<file path="config.mk">
export PLATFORM = asap7
export DESIGN_NAME = semaforo_monitor
export DESIGN_NICKNAME = d
export VERILOG_FILES = /design/src/rtl/semaforo_monitor.sv
export SDC_FILE = /design/constraint.sdc
export NUM_CORES = 1
export LEC_CHECK = 0
export BUFFER_PORTS_ARGS = -buffer_cell BUFx2_ASAP7_75t_R
export CORE_UTILIZATION = 35
export CORNER = BC
export DETAILED_ROUTE_END_ITERATION = 6
export GPL_ROUTABILITY_DRIVEN = 0
export PLACE_DENSITY_LB_ADDON = 0.2
export SLEW_MARGIN = 20
export SYNTH_ARGS = -nofsm -noshare
export SYNTH_HDL_FRONTEND = slang
export SYNTH_SLANG_ARGS = --single-unit
</file>
<file path="constraint.sdc">
# times in ps, capacitances in fF
create_clock -name clk -period 300 [get_ports clk]
set_clock_uncertainty 5 [all_clocks]
set_input_delay 30 -clock clk [delete_from_list [all_inputs] [get_ports clk]]
set_output_delay 30 -clock clk [all_outputs]
set_load 0.5 [all_outputs]
</file>
<file path="src/rtl/semaforo_monitor.sv">
// Passive checker for the two-way traffic-light controller outputs.
// Flags encoding, conflict, sequence, dwell-time and button-causality violations.
module semaforo_monitor #(
    parameter logic [7:0] T_VERDE    = 8'd1,
    parameter logic [7:0] T_AMARELO  = 8'd3,
    parameter logic [7:0] T_VERMELHO = 8'd2
) (
    input  logic       clk,
    input  logic       rst,
    input  logic       bt,
    input  logic [2:0] A,
    input  logic [2:0] B,
    output logic       err,
    output logic [2:0] err_code,
    output logic [7:0] err_cnt,
    output logic [7:0] dwell_a,
    output logic       cycle_done
);

    localparam int unsigned LW = 3;
    localparam int unsigned CW = 8;

    localparam logic [LW-1:0] VERDE    = 3'b100;
    localparam logic [LW-1:0] AMARELO  = 3'b010;
    localparam logic [LW-1:0] VERMELHO = 3'b001;

    localparam logic [2:0] C_ONEHOT   = 3'd1;
    localparam logic [2:0] C_CONFLICT = 3'd2;
    localparam logic [2:0] C_SEQ      = 3'd3;
    localparam logic [2:0] C_TIME     = 3'd4;
    localparam logic [2:0] C_NOREQ    = 3'd5;

    localparam logic [CW-1:0] SAT = 8'hFF;

    logic [LW-1:0] prev_a_q, prev_a_d;
    logic [LW-1:0] prev_b_q, prev_b_d;
    logic          valid_q, valid_d;
    logic          synced_q, synced_d;
    logic          bt_pend_q, bt_pend_d;
    logic [CW-1:0] dwell_q, dwell_d;
    logic          err_q, err_d;
    logic [2:0]    err_code_q, err_code_d;
    logic [CW-1:0] err_cnt_q, err_cnt_d;
    logic          cycle_done_q, cycle_done_d;

    logic legal_a, legal_b, chg_a, chg_b, go_amarelo;
    logic v_onehot, v_conflict, v_seq, v_time, v_noreq, v_any;
    logic [2:0] first_code;

    function automatic logic is_legal(input logic [LW-1:0] c);
        return (c == VERDE) || (c == AMARELO) || (c == VERMELHO);
    endfunction

    function automatic logic step_ok(input logic [LW-1:0] p, input logic [LW-1:0] n);
        return ((p == VERDE) && (n == AMARELO)) ||
               ((p == AMARELO) && (n == VERMELHO)) ||
               ((p == VERMELHO) && (n == VERDE));
    endfunction

    // Violation detection against the previous registered sample
    always_comb begin
        legal_a    = is_legal(A);
        legal_b    = is_legal(B);
        chg_a      = valid_q && (A != prev_a_q);
        chg_b      = valid_q && (B != prev_b_q);
        go_amarelo = valid_q && (prev_a_q == VERDE) && (A == AMARELO);

        v_onehot   = !legal_a || !legal_b;
        v_conflict = (A != VERMELHO) && (B != VERMELHO);
        v_seq      = (legal_a && chg_a && !step_ok(prev_a_q, A)) ||
                     (legal_b && chg_b && !step_ok(prev_b_q, B));
        // The segment in progress at reset has unknown age, so timing waits for sync
        v_time     = legal_a && chg_a && synced_q &&
                     (((prev_a_q == AMARELO)  && (dwell_q != T_AMARELO))  ||
                      ((prev_a_q == VERMELHO) && (dwell_q != T_VERMELHO)) ||
                      ((prev_a_q == VERDE)    && (dwell_q <  T_VERDE)));
        v_noreq    = go_amarelo && !bt_pend_q && !bt;
        v_any      = v_onehot || v_conflict || v_seq || v_time || v_noreq;

        first_code = 3'd0;
        if (v_onehot)        first_code = C_ONEHOT;
        else if (v_conflict) first_code = C_CONFLICT;
        else if (v_seq)      first_code = C_SEQ;
        else if (v_time)     first_code = C_TIME;
        else if (v_noreq)    first_code = C_NOREQ;
    end

    // Next-state values for tracking state and reported outputs
    always_comb begin
        prev_a_d     = A;
        prev_b_d     = B;
        valid_d      = 1'b1;
        synced_d     = synced_q || chg_a;
        bt_pend_d    = go_amarelo ? 1'b0 : (bt_pend_q || bt);
        dwell_d      = (!valid_q || chg_a) ? 8'd1
                     : ((dwell_q == SAT) ? dwell_q : dwell_q + 8'd1);
        err_d        = err_q || v_any;
        err_code_d   = (v_any && (err_code_q == 3'd0)) ? first_code : err_code_q;
        err_cnt_d    = (v_any && (err_cnt_q != SAT)) ? err_cnt_q + 8'd1 : err_cnt_q;
        cycle_done_d = valid_q && (prev_a_q == VERMELHO) && (A == VERDE);
    end

    always_ff @(posedge clk or negedge rst) begin
        if (!rst) begin
            prev_a_q     <= '0;
            prev_b_q     <= '0;
            valid_q      <= 1'b0;
            synced_q     <= 1'b0;
            bt_pend_q    <= 1'b0;
            dwell_q      <= '0;
            err_q        <= 1'b0;
            err_code_q   <= '0;
            err_cnt_q    <= '0;
            cycle_done_q <= 1'b0;
        end else begin
            prev_a_q     <= prev_a_d;
            prev_b_q     <= prev_b_d;
            valid_q      <= valid_d;
            synced_q     <= synced_d;
            bt_pend_q    <= bt_pend_d;
            dwell_q      <= dwell_d;
            err_q        <= err_d;
            err_code_q   <= err_code_d;
            err_cnt_q    <= err_cnt_d;
            cycle_done_q <= cycle_done_d;
        end
    end

    assign err        = err_q;
    assign err_code   = err_code_q;
    assign err_cnt    = err_cnt_q;
    assign dwell_a    = dwell_q;
    assign cycle_done = cycle_done_q;

endmodule

</file>
# Word-level counts from Yosys, hierarchy flattened
# Index checks and enable logic that the tools add are counted.
totals:
  inputBits: 9
  elab_cells: 96
  out_inout_bits: 21
  regBits: 30
classes:
  n_reduce_logical: 54
  magnitude_cmp: 1
  n_eq_ne: 21
  muxes: 8
  n_addsub: 2
ops:
  columns: ["operator", "n"]
  rows:
  - ["$logic_and 1x1->1", 26]
  - ["$logic_or 1x1->1", 20]
  - ["$add 8x1->8 const B", 2]
  - ["$mux 8", 2]
  - ["$ne 8x2->1 const B", 2]
  - ["$mux 3", 5]
  - ["$eq 3x1->1 const B", 4]
  - ["$eq 3x2->1 const B", 4]
  - ["$eq 3x3->1 const B", 4]
  - ["$eq 8x8->1 const B", 1]
  - ["$lt 8x1->1 const B", 1]
  - ["$ne 8x8->1 const B", 1]
  - ["$logic_not 1->1", 7]
  - ["$ne 3x1->1 const B", 2]
  - ["$ne 3x3->1", 2]
  - ["$logic_not 3->1", 1]
  - ["$ne 2x2->1 const B", 1]
  - ["$mux 1", 1]

# Depth between registers and ports, before layout
# Gate-level depths: netlist of the first run.
logic_depth:
  ltp_word: 11
  mapped_depth: 9
  mapped_depth_nobuf: 7

# Worst setup path before layout of the first run
# No wires, ideal clock.
synth_timing:
  kind: "register to register"
  startpoint: "register dwell_q[2], in the netlist dwell_a[2]"
  endpoint: "register err_cnt_q[3], in the netlist err_cnt[3]"
  path_slack_ps: 60.8
  stages_incl_launch_ff: 9
  synth_period_minus_slack_ps: 239.2
  required_time_ps: 279.6
  t_arrival_ps: 218.8
  n_path_buf: 1
  path_cell_list: "DFFASRHQNx1 -> AND4x1 -> AO21x1 -> AND5x2 -> AO31x2 -> OR4x1 -> BUFx6f -> AND4x2 -> XNOR2x1"
synth_via:
  elab_chain_cells: 8
  word_cells_on_any_way: 12
  cone_classes: "order compare: 1; eq/ne: 2; reduce/logical: 9"
synth_rtl:
  columns: ["item", "line", "source"]
  rows:
  - ["from (decl)", "40", "logic [CW-1:0] dwell_q, dwell_d;"]
  - ["from (signal assigned)", "121", "dwell_q <= dwell_d;"]
  - ["parallel branches: the longest is 3 deep, another holds $lt 8x1->1", null, null]
  - ["$logic_or 1x1->1 (*)", "75", "((prev_a_q == VERMELHO) && (dwell_q != T_VERMELHO)) ||"]
  - ["$logic_and 1x1->1 (*)", "73", "v_time = legal_a && chg_a && synced_q &&"]
  - ["$logic_or 1x1->1 (*) (2 in a row)", "78", "v_any = v_onehot || v_conflict || v_seq || v_time || v_noreq;"]
  - ["$logic_and 1x1->1 (*)", "99", "err_cnt_d = (v_any && (err_cnt_q != SAT)) ? err_cnt_q + 8'd1 : err_cnt_q;"]
  - ["to (signal assigned)", "124", "err_cnt_q <= err_cnt_d;"]
  - ["to (decl)", "43", "logic [CW-1:0] err_cnt_q, err_cnt_d;"]
# Every way passes the cells marked *.
# A chain may end at the register's enable or synchronous reset.

# Final worst setup path of the first run
layout_timing:
  startpoint: "register dwell_q[3], in the netlist dwell_a[3]"
  endpoint: "register err_cnt_q[5], in the netlist err_cnt[5]"
# The elaborated chain is that of the path after synthesis.

==> results of run 1 <==
synth_stat cells:
library cell	number
AND3x4_ASAP7_75t_R	1
AO31x2_ASAP7_75t_R	2
NAND3x1_ASAP7_75t_R	1
INVx1_ASAP7_75t_R	38
OA21x2_ASAP7_75t_R	5
XOR2x2_ASAP7_75t_R	1
AO21x1_ASAP7_75t_R	11
OAI21x1_ASAP7_75t_R	6
XNOR2x2_ASAP7_75t_R	1
DFFASRHQNx1_ASAP7_75t_R	30
INVx2_ASAP7_75t_R	1
AND4x2_ASAP7_75t_R	3
AND4x1_ASAP7_75t_R	4
OR4x1_ASAP7_75t_R	9
AO32x1_ASAP7_75t_R	2
AND3x2_ASAP7_75t_R	1
TIEHIx1_ASAP7_75t_R	1
NOR3x1_ASAP7_75t_R	1
AND5x1_ASAP7_75t_R	1
BUFx6f_ASAP7_75t_R	3
AND5x2_ASAP7_75t_R	1
XNOR2x1_ASAP7_75t_R	8
OR2x2_ASAP7_75t_R	2
AND2x2_ASAP7_75t_R	5
AND3x1_ASAP7_75t_R	6
NAND2x1_ASAP7_75t_R	9
AOI22x1_ASAP7_75t_R	2
NOR2x1_ASAP7_75t_R	5
OR3x2_ASAP7_75t_R	6
OR3x1_ASAP7_75t_R	7
AOI21x1_ASAP7_75t_R	3
OR2x4_ASAP7_75t_R	2
OA211x2_ASAP7_75t_R	2
XOR2x1_ASAP7_75t_R	1
area by class of cell:
type,count,area (um^2)
Clock buffer,6,0.5395
Fill cell,405,39.80
Inverter,39,1.720
Multi-Input combinational cell,108,12.17
Sequential cell,30,11.37
Tap cell,62,1.808
Tie cell,31,1.356
Timing Repair Buffer,36,2.639
what timing repair did:
item / in CTS / in global routing
hold endpoints to repair: 6 / 0
setup buffers: 0 / 0
hold buffers: 6 / 0
sequential cells by signal, indices dropped and copies added, names as in the netlist:
register,count
bt_pend_q,1
cycle_done,1
dwell_a,8
err,1
err_cnt,8
err_code,3
prev_a_q,3
prev_b_q,3
synced_q,1
valid_q,1
per-stage QoR:
stage	hold slack (ps)	worst slack (ps)	power, mW	cell area, um^2
after floorplan	8.097	60.80	0.2620	27.06
after global placement	31.74	46.08	0.2947	30.63
after detailed placement	31.69	43.76	0.2958	30.63
after CTS	2.925	40.70	0.3809	31.61
after global routing	3.380	32.12	0.3920	31.61
final	1.534	41.50	0.3768	31.61
cell families after synthesis:
kind of cell	count (synthesis)	share of synthesized area (%)
buffers and inverters	42	8.381
flip-flops	30	44.17
other	1	0.1699
AND/OR/NAND/NOR	64	25.37
XOR/XNOR	11	7.361
AO/OA/AOI/OAI	33	14.55
final timing paths:
kind,startpoint,to,slack [ps],depth (start not counted)
hold / removal,rst,err_cnt[4]$_DFFE_PN0P_,2,1
hold reg to reg,err_cnt[4]$_DFFE_PN0P_,err_cnt[4]$_DFFE_PN0P_,37,1
min in group clk,B[0],prev_b_q[0]$_DFF_PN0_,4,2
setup / recovery,dwell_a[3]$_DFFE_PN0P_,err_cnt[5]$_DFFE_PN0P_,41,7
setup reg to reg,dwell_a[3]$_DFFE_PN0P_,err_cnt[5]$_DFFE_PN0P_,41,7
max in group asynchronous,rst,prev_a_q[2]$_DFF_PN0_,265,1
power groups by stage:
stage	Clock [mW]	Combinational, mW	Sequential (mW)
2_1_floorplan	0	0.0938	0.168
3_3_place_gp	0	0.123	0.172
3_5_place_dp	0	0.124	0.172
4_1_cts	0.0870	0.126	0.168
5_1_grt	0.0907	0.132	0.170
6_report	0.0846	0.124	0.168
routing by layer:
layer / vias up / track usage, % / routed length, um
M7: - / 0 / 0
M6: 0 / 0 / 0
M5: 0 / 1.558 / 11
M4: 17 / 2.264 / 37
M3: 59 / 9.644 / 210
M2: 981 / 11.62 / 186
M1: 697 / - / -
==> summary.md, run 1 <==
| Metric | Value |
|---|---|
| Routed wire length | about 450 um |
| Num Clock Sinks | 30 |
| Wire length of the first global-routing pass | between 700 and 800 um |
| Total power density per cell area | 11,920 nW/um^2 |
| Total congestion overflow | 0 |
| HPWL after detailed placement | between 300 and 400 um |
| Cell count after placement | 300 |
| Detailed-route wire length per cell | between 1 and 1.5 um |
| Register bit total from synthesis | 30 |
| Initial Utilization | approximately 36% |
| Number of non-filler instances in the completed layout | 312 |
| Switching power as a share of total power | 33.85% |
| DRC | 0 |
| Post-synthesis cell type count | 34 |
| Largest net degree at the start of global routing | 31 |
| Critical Path End Type | flip-flop |
| Fin crit share | 86.17% |
| Top cell family by delay on the critical path | simple AND/OR/NAND/NOR gates |
| Share of power burned in the clock network | between 20% and 30% |
| Most common cell after layout, fill and taps aside | BUFx2_ASAP7_75t_R |
| Via count of the first global-routing pass | roughly 1,700 |
| Min Clock Period, post-route | between 200 and 300 ps |
| Max-cap check violation count | 0 |
| # H-tree levels | 2 |
| Cell Area, Synth | approximately 26 um^2 |
| Insertion delay of the later-clocked pin in the worst-skew pair | approximately 36 ps |
| Syn. warnings | 1 |
| Switching pwr | 0.1275 mW |
| Worst Path Buf+Inv | 0 |
| Cell Int Power | roughly 0.25 mW |
| Share of power burned in combinational logic | between 30% and 40% |
| Buffer cell driving the clock tree root | BUFx2_ASAP7_75t_R |
| Floorplan Core Area | ~71 um^2 |
| Share of Yosys cell area claimed by the top area cell type | between 40% and 50% |
| Post-synth top area cell | DFFASRHQNx1_ASAP7_75t_R |
| Unrepaired setup endpoints after global routing | no |
| Sum of negative setup slack | 0 ps |
| Critical path's largest stage delay | roughly 55 ps |
| Maximum buffer depth of the clock tree | 2 |
| Port buffer count | 29 |
| Slew at the pin closest to its max-slew limit | 98.94 ps |
| Count of mapped cells out of synthesis | 181 |
| Required time of the critical path | around 320 ps |
| Via count of the routed design | between 1,500 and 2,000 |
| Critical Path Source Type | flip-flop |
| Worst hold path type | primary input to async pin |
| Diode count | 0 |
| Average size of a mapped cell | around 0.14 um^2 |
| Number of iterations in the first detailed-routing pass | 3 |
| DR vias/cell | 5.622 |
| Highest-count cells in the layout ignoring fill and taps | BUFx2_ASAP7_75t_R, INVx1_ASAP7_75t_R, TIEHIx1_ASAP7_75t_R, DFFASRHQNx1_ASAP7_75t_R, AO21x1_ASAP7_75t_R |
| Top-Level Pins | 30 |
| Final Hold Fails | 0 |
| Count of endpoints failing setup in the final report | 0 |
| Die boundary width | approximately 11 um |
| Result of the run | finished, final reports clean |
| Final number of max-transition violations | 0 |
| Std cell rows | 31 |
| Remaining antenna violation count after routing | 0 |
| Peak fanout along the critical path | 9 |
| Sequential-to-total area share from yosys stat | between 40% and 50% |
| Cell chain of the critical path | AND4x1 -> AO21x1 -> AND5x2 -> AO31x2 -> OR4x1 -> AND4x2 -> XNOR2x1 |
| Type of the setup path with the least slack | flip-flop to flip-flop |
| Main area contributors after synthesis | DFFASRHQNx1_ASAP7_75t_R, INVx1_ASAP7_75t_R, XNOR2x1_ASAP7_75t_R |
| Die H | between 10 and 15 um |
| Part of the power in registers | 44.5% |
| Achievable clock frequency | between 3000 and 4000 MHz |
| Data arrival at the endpoint of the critical path | between 200 and 300 ps |
| Ratio of cells with drive above 1 in the final layout | 30.00% |
| Clock tree from TritonCTS | done |
| Violation count after the first detailed-route iteration | 37 |
| Gr usage total | around 5% |
| Post-cts sizing count | 0 |
| Clock-pin slew of the registers on the worst-case setup and hold paths | slightly below 20 ps |
| Layout-stage area growth over the synthesis result | 22.76% |
| CTS buffer count | 5 |
| Die Outline Area | 111.9 um^2 |
| Static leakage | 16.27 nW |
| Layout net count | 260 |
| Utilization after layout | around 44% |
| Max transition margin | about 69% |
| VDD IR-drop max | 2875 uV |
| Cell with the largest stage delay on the worst path | DFFASRHQNx1_ASAP7_75t_R |
Power figures use the tool's default switching activity.
==> run 2: changes to the inputs <==
==> constraint.sdc (replaced) <==
# times in ps, capacitances in fF
create_clock -name clk -period 210 [get_ports clk]
set_clock_uncertainty 5 [all_clocks]
set_input_delay 21 -clock clk [delete_from_list [all_inputs] [get_ports clk]]
set_output_delay 21 -clock clk [all_outputs]
set_load 0.5 [all_outputs]
==> run 2 against run 1 <==
Largest power group unchanged. Total power up 62%. Fmax up 12%. Register-to-register slack worse by 62 ps. The run now ends with setup timing unresolved.
==> summary.md, run 2 (synthesis gave the netlist of run 1 again) <==
| Metric | Value |
|---|---|
| Required time of the critical path | 229 ps (-89 ps) |
| Unrepaired setup endpoints after global routing | yes |
| Final Hold Fails | 0 (unchanged) |
| Worst hold path type | primary input to flip-flop |
| Number of iterations in the first detailed-routing pass | 2 (-1) |
| Result of the run | finished, violations left |
| Switching power as a share of total power | 31.71% (-2.1 points) |
| Achievable clock frequency | 4347 MHz (+12%) |
| Utilization after layout | 50.20% (+5.9 points) |
| Cell Int Power | 0.4170 mW (+67%) |
| Ratio of cells with drive above 1 in the final layout | 41.75% (+12 points) |
| Min Clock Period, post-route | 230.0 ps (-28.45 ps) |
| Cell area after placement | 33.45 um^2 (+9.2%) |
| Wire length of the first global-routing pass | 848 um (+14%) |
| Clock tree from TritonCTS | done |
| VDD IR-drop max | 4615 uV (+61%) |
| Total power density per cell area | 17,030 nW/um^2 (+43%) |
| Die H | 10.58 um (unchanged) |
| Most common cell after layout, fill and taps aside | BUFx2_ASAP7_75t_R |
| DR vias/cell | 5.443 (-3.2%) |
| Final instance area | 35.85 um^2 (+13%) |
| Sum of negative setup slack | -173.9 ps (-173.9 ps) |
| Switching pwr | 0.1937 mW (+52%) |
| Largest net degree at the start of global routing | 31 (unchanged) |
| Share of power burned in combinational logic | 34.1% (+1.1 points) |
| Detailed-route wire length per cell | 1.334 um (-6.5%) |
| Die Outline Area | 111.9 um^2 (unchanged) |
| Final number of max-transition violations | 0 (unchanged) |
| HPWL after detailed placement | 363.6 um (+5.8%) |
| Diode count | 0 (unchanged) |
| Length in cells of the worst reg-to-reg path | 7 (unchanged) |
| Layout net count | 305 (+17%) |
| Share of power burned in the clock network | 27.7% (+5.3 points) |
| Max transition margin | 69.05% (about the same) |
| Maximum buffer depth of the clock tree | 2 (unchanged) |
| Data arrival at the endpoint of the critical path | 249 ps (-27 ps) |
| Violation count after the first detailed-route iteration | 31 (-16%) |
| Final hold slack | 4.680 ps (+3.145 ps) |
| Total congestion overflow | 0 (unchanged) |
| Via count of the routed design | 1,954 (+11%) |
| Failing checks | setup timing |
| Num Clock Sinks | 30 (unchanged) |
| DRC | 0 (unchanged) |
| Initial Utilization | 36.06% (unchanged) |
| Power after layout | 0.6107 mW (+62%) |
| Max-cap check violation count | 0 (unchanged) |
| Top-Level Pins | 30 (unchanged) |
| Buffer cell driving the clock tree root | BUFx2_ASAP7_75t_R |
| Floorplan Core Area | 71.41 um^2 (unchanged) |
| Cell count after placement | 332 (+11%) |
| Hold-critical path depth | 4 |
| CTS buffer count | 5 (unchanged) |
| Slew at the pin closest to its max-slew limit | 99.03 ps (+0.09068 ps) |
| Highest-count cells in the layout ignoring fill and taps | BUFx2_ASAP7_75t_R, INVx1_ASAP7_75t_R, BUFx3_ASAP7_75t_R, TIEHIx1_ASAP7_75t_R, DFFASRHQNx1_ASAP7_75t_R |
| Port buffer count | 29 (unchanged) |
| Critical Path Source Type | flip-flop |
| Part of the power in registers | 38.2% (-6.3 points) |
| Peak fanout along the critical path | 5 (-4) |
| Clock-pin slew of the registers on the worst-case setup and hold paths | 20 ps (about the same) |
| Routed wire length | 479 um (+7.6%) |
| Static leakage | 21.04 nW (+29%) |
| Gr usage total | 5.892% (+0.77 points) |
| Std cell rows | 31 (unchanged) |
| Fin crit share | 109.5% (+23 points) |
| Final critical-path setup slack | -20.05 ps (-61.55 ps) |
| Type of the setup path with the least slack | flip-flop to flip-flop |
| Setup Slack @ Placement | -28.77 ps (-72.53 ps) |
| Layout-stage area growth over the synthesis result | 39.24% |
| Count of endpoints failing setup in the final report | 12 (+12) |
| Via count of the first global-routing pass | 1,916 (+12%) |
| Remaining antenna violation count after routing | 0 (unchanged) |
| # H-tree levels | 2 (unchanged) |
| Number of non-filler instances in the completed layout | 359 (+15%) |
| Die boundary width | 10.58 um (unchanged) |
| Critical Path End Type | flip-flop |
| Insertion delay of the later-clocked pin in the worst-skew pair | 36 ps (about the same) |
## run 2: path summary, 6_finish.rpt
kind	start	slack [ps]	end
worst min register to register	err_cnt[3]$_DFFE_PN0P_	37	err_cnt[3]$_DFFE_PN0P_
worst min-delay path	bt	5	bt_pend_q$_DFF_PN0_
max in group asynchronous	rst	174	dwell_a[6]$_DFFE_PN0P_
min in group asynchronous	rst	5	err_code[1]$_DFFE_PN0P_
worst max-delay path	prev_a_q[2]$_DFF_PN0_	-20	err_cnt[1]$_DFFE_PN0P_
worst max register to register	prev_a_q[2]$_DFF_PN0_	-20	err_cnt[1]$_DFFE_PN0P_
## run 2: area by class of cell
class	count	area (um^2)
repair buffers	80	6.386
multi-input cells	109	12.32
tie cells	31	1.356
well taps	62	1.808
fillers	418	35.56
flip-flops and latches	30	11.37
inverters	39	1.720
clock buffers	8	0.8894
## run 2: what timing repair did
action,CTS,global route
pin swaps,6,10
hold buffers,13,0
endpoints found under the hold margin,36,0
cloned,1,0
resized for setup,1,1
endpoints found under the setup margin,13,14
setup buffers,4,2
## run 2: routing by layer
layer  wire length, um  vias up  GRT usage, %
M7                   0        -             0
M6                   0        0             0
M5                  18        0         2.014
M4                  35       17         2.227
M3                 240       66         12.25
M2                 184     1080         12.15
M1                   -      791             -
## run 2: worst max-delay path, stage by stage, from the launching register on
cell and delay, ps:
DFFASRHQNx1_ASAP7_75t_R 54, XNOR2x1_ASAP7_75t_R 20, OR3x2_ASAP7_75t_R 29, AND3x1_ASAP7_75t_R 16, AO32x1_ASAP7_75t_R 26, OR4x2_ASAP7_75t_R 38
AND3x2_ASAP7_75t_R 19, XNOR2x1_ASAP7_75t_R 9
## run 2: power by group through the flow
stage | registers (mW) | logic (mW) | clock network [mW]
floorplan | 0.240 | 0.134 | 0
finish | 0.233 | 0.208 | 0.169
CTS | 0.234 | 0.210 | 0.173
global placement | 0.239 | 0.201 | 0
global route | 0.236 | 0.218 | 0.180
detailed placement | 0.239 | 0.202 | 0
==> run 3: changes to the inputs <==
--- a/config.mk
+++ b/config.mk
@@ -10,7 +10,9 @@
 export CORNER = BC
 export DETAILED_ROUTE_END_ITERATION = 6
 export GPL_ROUTABILITY_DRIVEN = 0
+export GPL_TIMING_DRIVEN = 0
 export PLACE_DENSITY_LB_ADDON = 0.2
+export RECOVER_POWER = 25
 export SLEW_MARGIN = 20
 export SYNTH_ARGS = -nofsm -noshare
 export SYNTH_HDL_FRONTEND = slang
==> run 3 against run 2 <==
The run still ends with setup timing unresolved. Global-route usage decreased by 0.58 points. Cell count decreased by 5.6%. First-iteration DRC count increased by 39%. Combinational power decreased by 9%. Flip-flop and latch count unchanged. Critical path depth increased by 1. Sequential share of layout area increased by 1.4 points. Clock power about the same. Worst hold slack got worse by 3.9 ps. Final area decreased by 4.2%. Critical path type unchanged. Critical endpoint unchanged. Largest cell class unchanged.
==> summary.md, run 3 (synthesis gave the netlist of run 1 again) <==
| Metric | Value |
|---|---|
| Maximum buffer depth of the clock tree | 2 (unchanged) |
| Wire length of the first global-routing pass | 771 um (-9.1%) |
| VDD IR-drop max | 3464 uV (-25%) |
| Final Hold Fails | 0 (unchanged) |
| Critical Path Source Type | flip-flop |
| Num Clock Sinks | 30 (unchanged) |
| Worst reg2reg path startpoint | prev_a_q[2]$_DFF_PN0_ |
| Slew at the pin closest to its max-slew limit | 103.1 ps (+4.052 ps) |
| Cell area after placement | 31.00 um^2 (-7.3%) |
| Via count of the first global-routing pass | 1,798 (-6.2%) |
| DRC | 0 (unchanged) |
| Port buffer count | 29 (unchanged) |
| Fin crit share | 114.5% (+4.9 points) |
| Max-cap check violation count | 0 (unchanged) |
| Std cell rows | 31 (unchanged) |
| Diode count | 0 (unchanged) |
| Peak fanout along the critical path | 9 (+4) |
| Achievable clock frequency | 4159 MHz (-4.3%) |
| HPWL after detailed placement | 332 um (-8.7%) |
| Worst hold path type | primary input to async pin |
| Failing checks | setup timing |
| Clock tree from TritonCTS | done |
| Ratio of cells with drive above 1 in the final layout | 39.35% (-2.4 points) |
| Type of the setup path with the least slack | flip-flop to flip-flop |
| Highest-count cells in the layout ignoring fill and taps | BUFx2_ASAP7_75t_R, INVx1_ASAP7_75t_R, TIEHIx1_ASAP7_75t_R, DFFASRHQNx1_ASAP7_75t_R, BUFx3_ASAP7_75t_R |
| Final instance area | 34.34 um^2 (-4.2%) |
| Critical path's largest stage delay | 50 ps (-4 ps) |
| Via count of the routed design | 1,889 (-3.3%) |
| Unrepaired setup endpoints after global routing | yes |
| Min Clock Period, post-route | 240.4 ps (+10.38 ps) |
| Critical Path End Type | flip-flop |
| Most common cell after layout, fill and taps aside | BUFx2_ASAP7_75t_R |
| Data arrival at the endpoint of the critical path | 260 ps (+11 ps) |
| Layout-stage area growth over the synthesis result | 33.35% |
| Cell chain of the critical path | BUFx3 -> OR4x1 -> AO21x1 -> AO32x1 -> OR4x1 -> BUFx6f -> AND3x2 -> XNOR2x1 |
| Insertion delay of the later-clocked pin in the worst-skew pair | 38 ps (about the same) |
| Detailed-route wire length per cell | 1.351 um (+1.3%) |
| Routed wire length | 458 um (-4.4%) |
| Worst Path Buf+Inv | 2 (+2) |
| Static leakage | 19.76 nW (-6.1%) |
| Most numerous cell on the critical path | OR4x1_ASAP7_75t_R |
| Buffer cell driving the clock tree root | BUFx2_ASAP7_75t_R |
| Number of iterations in the first detailed-routing pass | 2 (unchanged) |
| Final critical-path setup slack | -30.43 ps (-10.38 ps) |
| Gr usage total | 5.308% (-0.58 points) |
| Top cell family by delay on the critical path | simple AND/OR/NAND/NOR gates |
| Cell with the largest stage delay on the worst path | DFFASRHQNx1_ASAP7_75t_R |
| # H-tree levels | 2 (unchanged) |
| Launch point of the worst path | prev_a_q[2]$_DFF_PN0_ |
| Layout net count | 285 (-6.6%) |
| Largest net degree at the start of global routing | 31 (unchanged) |
| Final number of max-transition violations | 0 (unchanged) |
| Die Outline Area | 111.9 um^2 (unchanged) |
| Count of endpoints failing setup in the final report | 11 (-1) |
| Clock-pin slew of the registers on the worst-case setup and hold paths | 23 ps (+3 ps) |
| CTS buffer count | 5 (unchanged) |
| Total power density per cell area | 17,290 nW/um^2 (+1.5%) |
| Power after layout | 0.5937 mW (-2.8%) |
| Violation count after the first detailed-route iteration | 43 (+39%) |
| Total congestion overflow | 0 (unchanged) |
| Floorplan Core Area | 71.41 um^2 (unchanged) |
| Fillers | 419 (+0.24%) |
| Required time of the critical path | 230 ps (about the same) |
| Top-Level Pins | 30 (unchanged) |
| Remaining antenna violation count after routing | 0 (unchanged) |
| Result of the run | finished, violations left |
| Initial Utilization | 36.06% (unchanged) |
| Die boundary width | 10.58 um (unchanged) |
| Die H | 10.58 um (unchanged) |
| DR vias/cell | 5.572 (+2.4%) |
| Max transition margin | 67.79% (-1.3 points) |
run 3: timing repair:
item | in CTS | in global routing
pin swaps | 14 | 5
gates resized for setup | 5 | 1
setup buffers | 12 | 4
setup endpoints to repair | 13 | 14
hold endpoints to repair | 36 | 0
hold buffers | 13 | 0
run 3: final timing paths:
kind,end,slack (ps),cells past startpoint
min in group clk,bt_pend_q$_DFF_PN0_,2,4
max in group asynchronous,dwell_a[0]$_DFFE_PN0P_,174,2
worst min register to register,err_cnt[3]$_DFFE_PN0P_,37,1
worst max-delay path,err_cnt[1]$_DFFE_PN0P_,-30,8
worst min-delay path,err_cnt[7]$_DFFE_PN0P_,0.8,2
worst max register to register,err_cnt[1]$_DFFE_PN0P_,-30,8
run 3: routing by layer:
metal	track usage, %	wire [um]
M4	1.972	35
M2	11.33	178
M3	10.51	227
M6	0	0
M5	2.128	17
M7	0	0
run 3: metrics by stage:
step | setup WS, ps | hold WS, ps | TNS (ps) | util, % | instances
after floorplan | -23.59 | -0.9035 | -203.2 | - | 211
final | -30.43 | 0.8005 | -257.1 | 48.08 | 339
after CTS | -29.75 | 1.472 | -258.3 | 47.57 | 335
after global placement | -33.37 | 22.53 | -316.5 | 43.41 | 302
after detailed placement | -33.15 | 22.58 | -322.5 | 43.41 | 302
after global routing | -34.03 | 0.9375 | -307.9 | 48.08 | 339
run 3: where the power goes:
part	switching [mW]	internal (mW)	total, mW
sequential	0.0324	0.205	0.237
clock	0.0793	0.0883	0.168
combinational	0.0843	0.104	0.189
total	0.196	0.398	0.594
run 3: area by class of cell:
| class | instances | area (um^2) | share of cell area [%] |
|---|---|---|---|
| Clock buffer | 7 | 0.7727 | 2.251 |
| Timing Repair Buffer | 58 | 4.461 | 12.99 |
| Inverter | 39 | 1.764 | 5.138 |
| Multi-Input combinational cell | 108 | 12.28 | 35.75 |
| Sequential cell | 30 | 11.37 | 33.12 |
| Clock inverter | 1 | 0.08748 | 0.2548 |
| Tie cell | 31 | 1.356 | 3.949 |
| Buffer | 3 | 0.4374 | 1.274 |
| Tap cell | 62 | 1.808 | 5.265 |
run 3: worst register-to-register path, stage by stage (launching register included):
cell and delay (ps):
DFFASRHQNx1_ASAP7_75t_R 50, BUFx3_ASAP7_75t_R 20, OR4x1_ASAP7_75t_R 34, AO21x1_ASAP7_75t_R 20, AO32x1_ASAP7_75t_R 24, OR4x1_ASAP7_75t_R 30
BUFx6f_ASAP7_75t_R 16, AND3x2_ASAP7_75t_R 19, XNOR2x1_ASAP7_75t_R 9
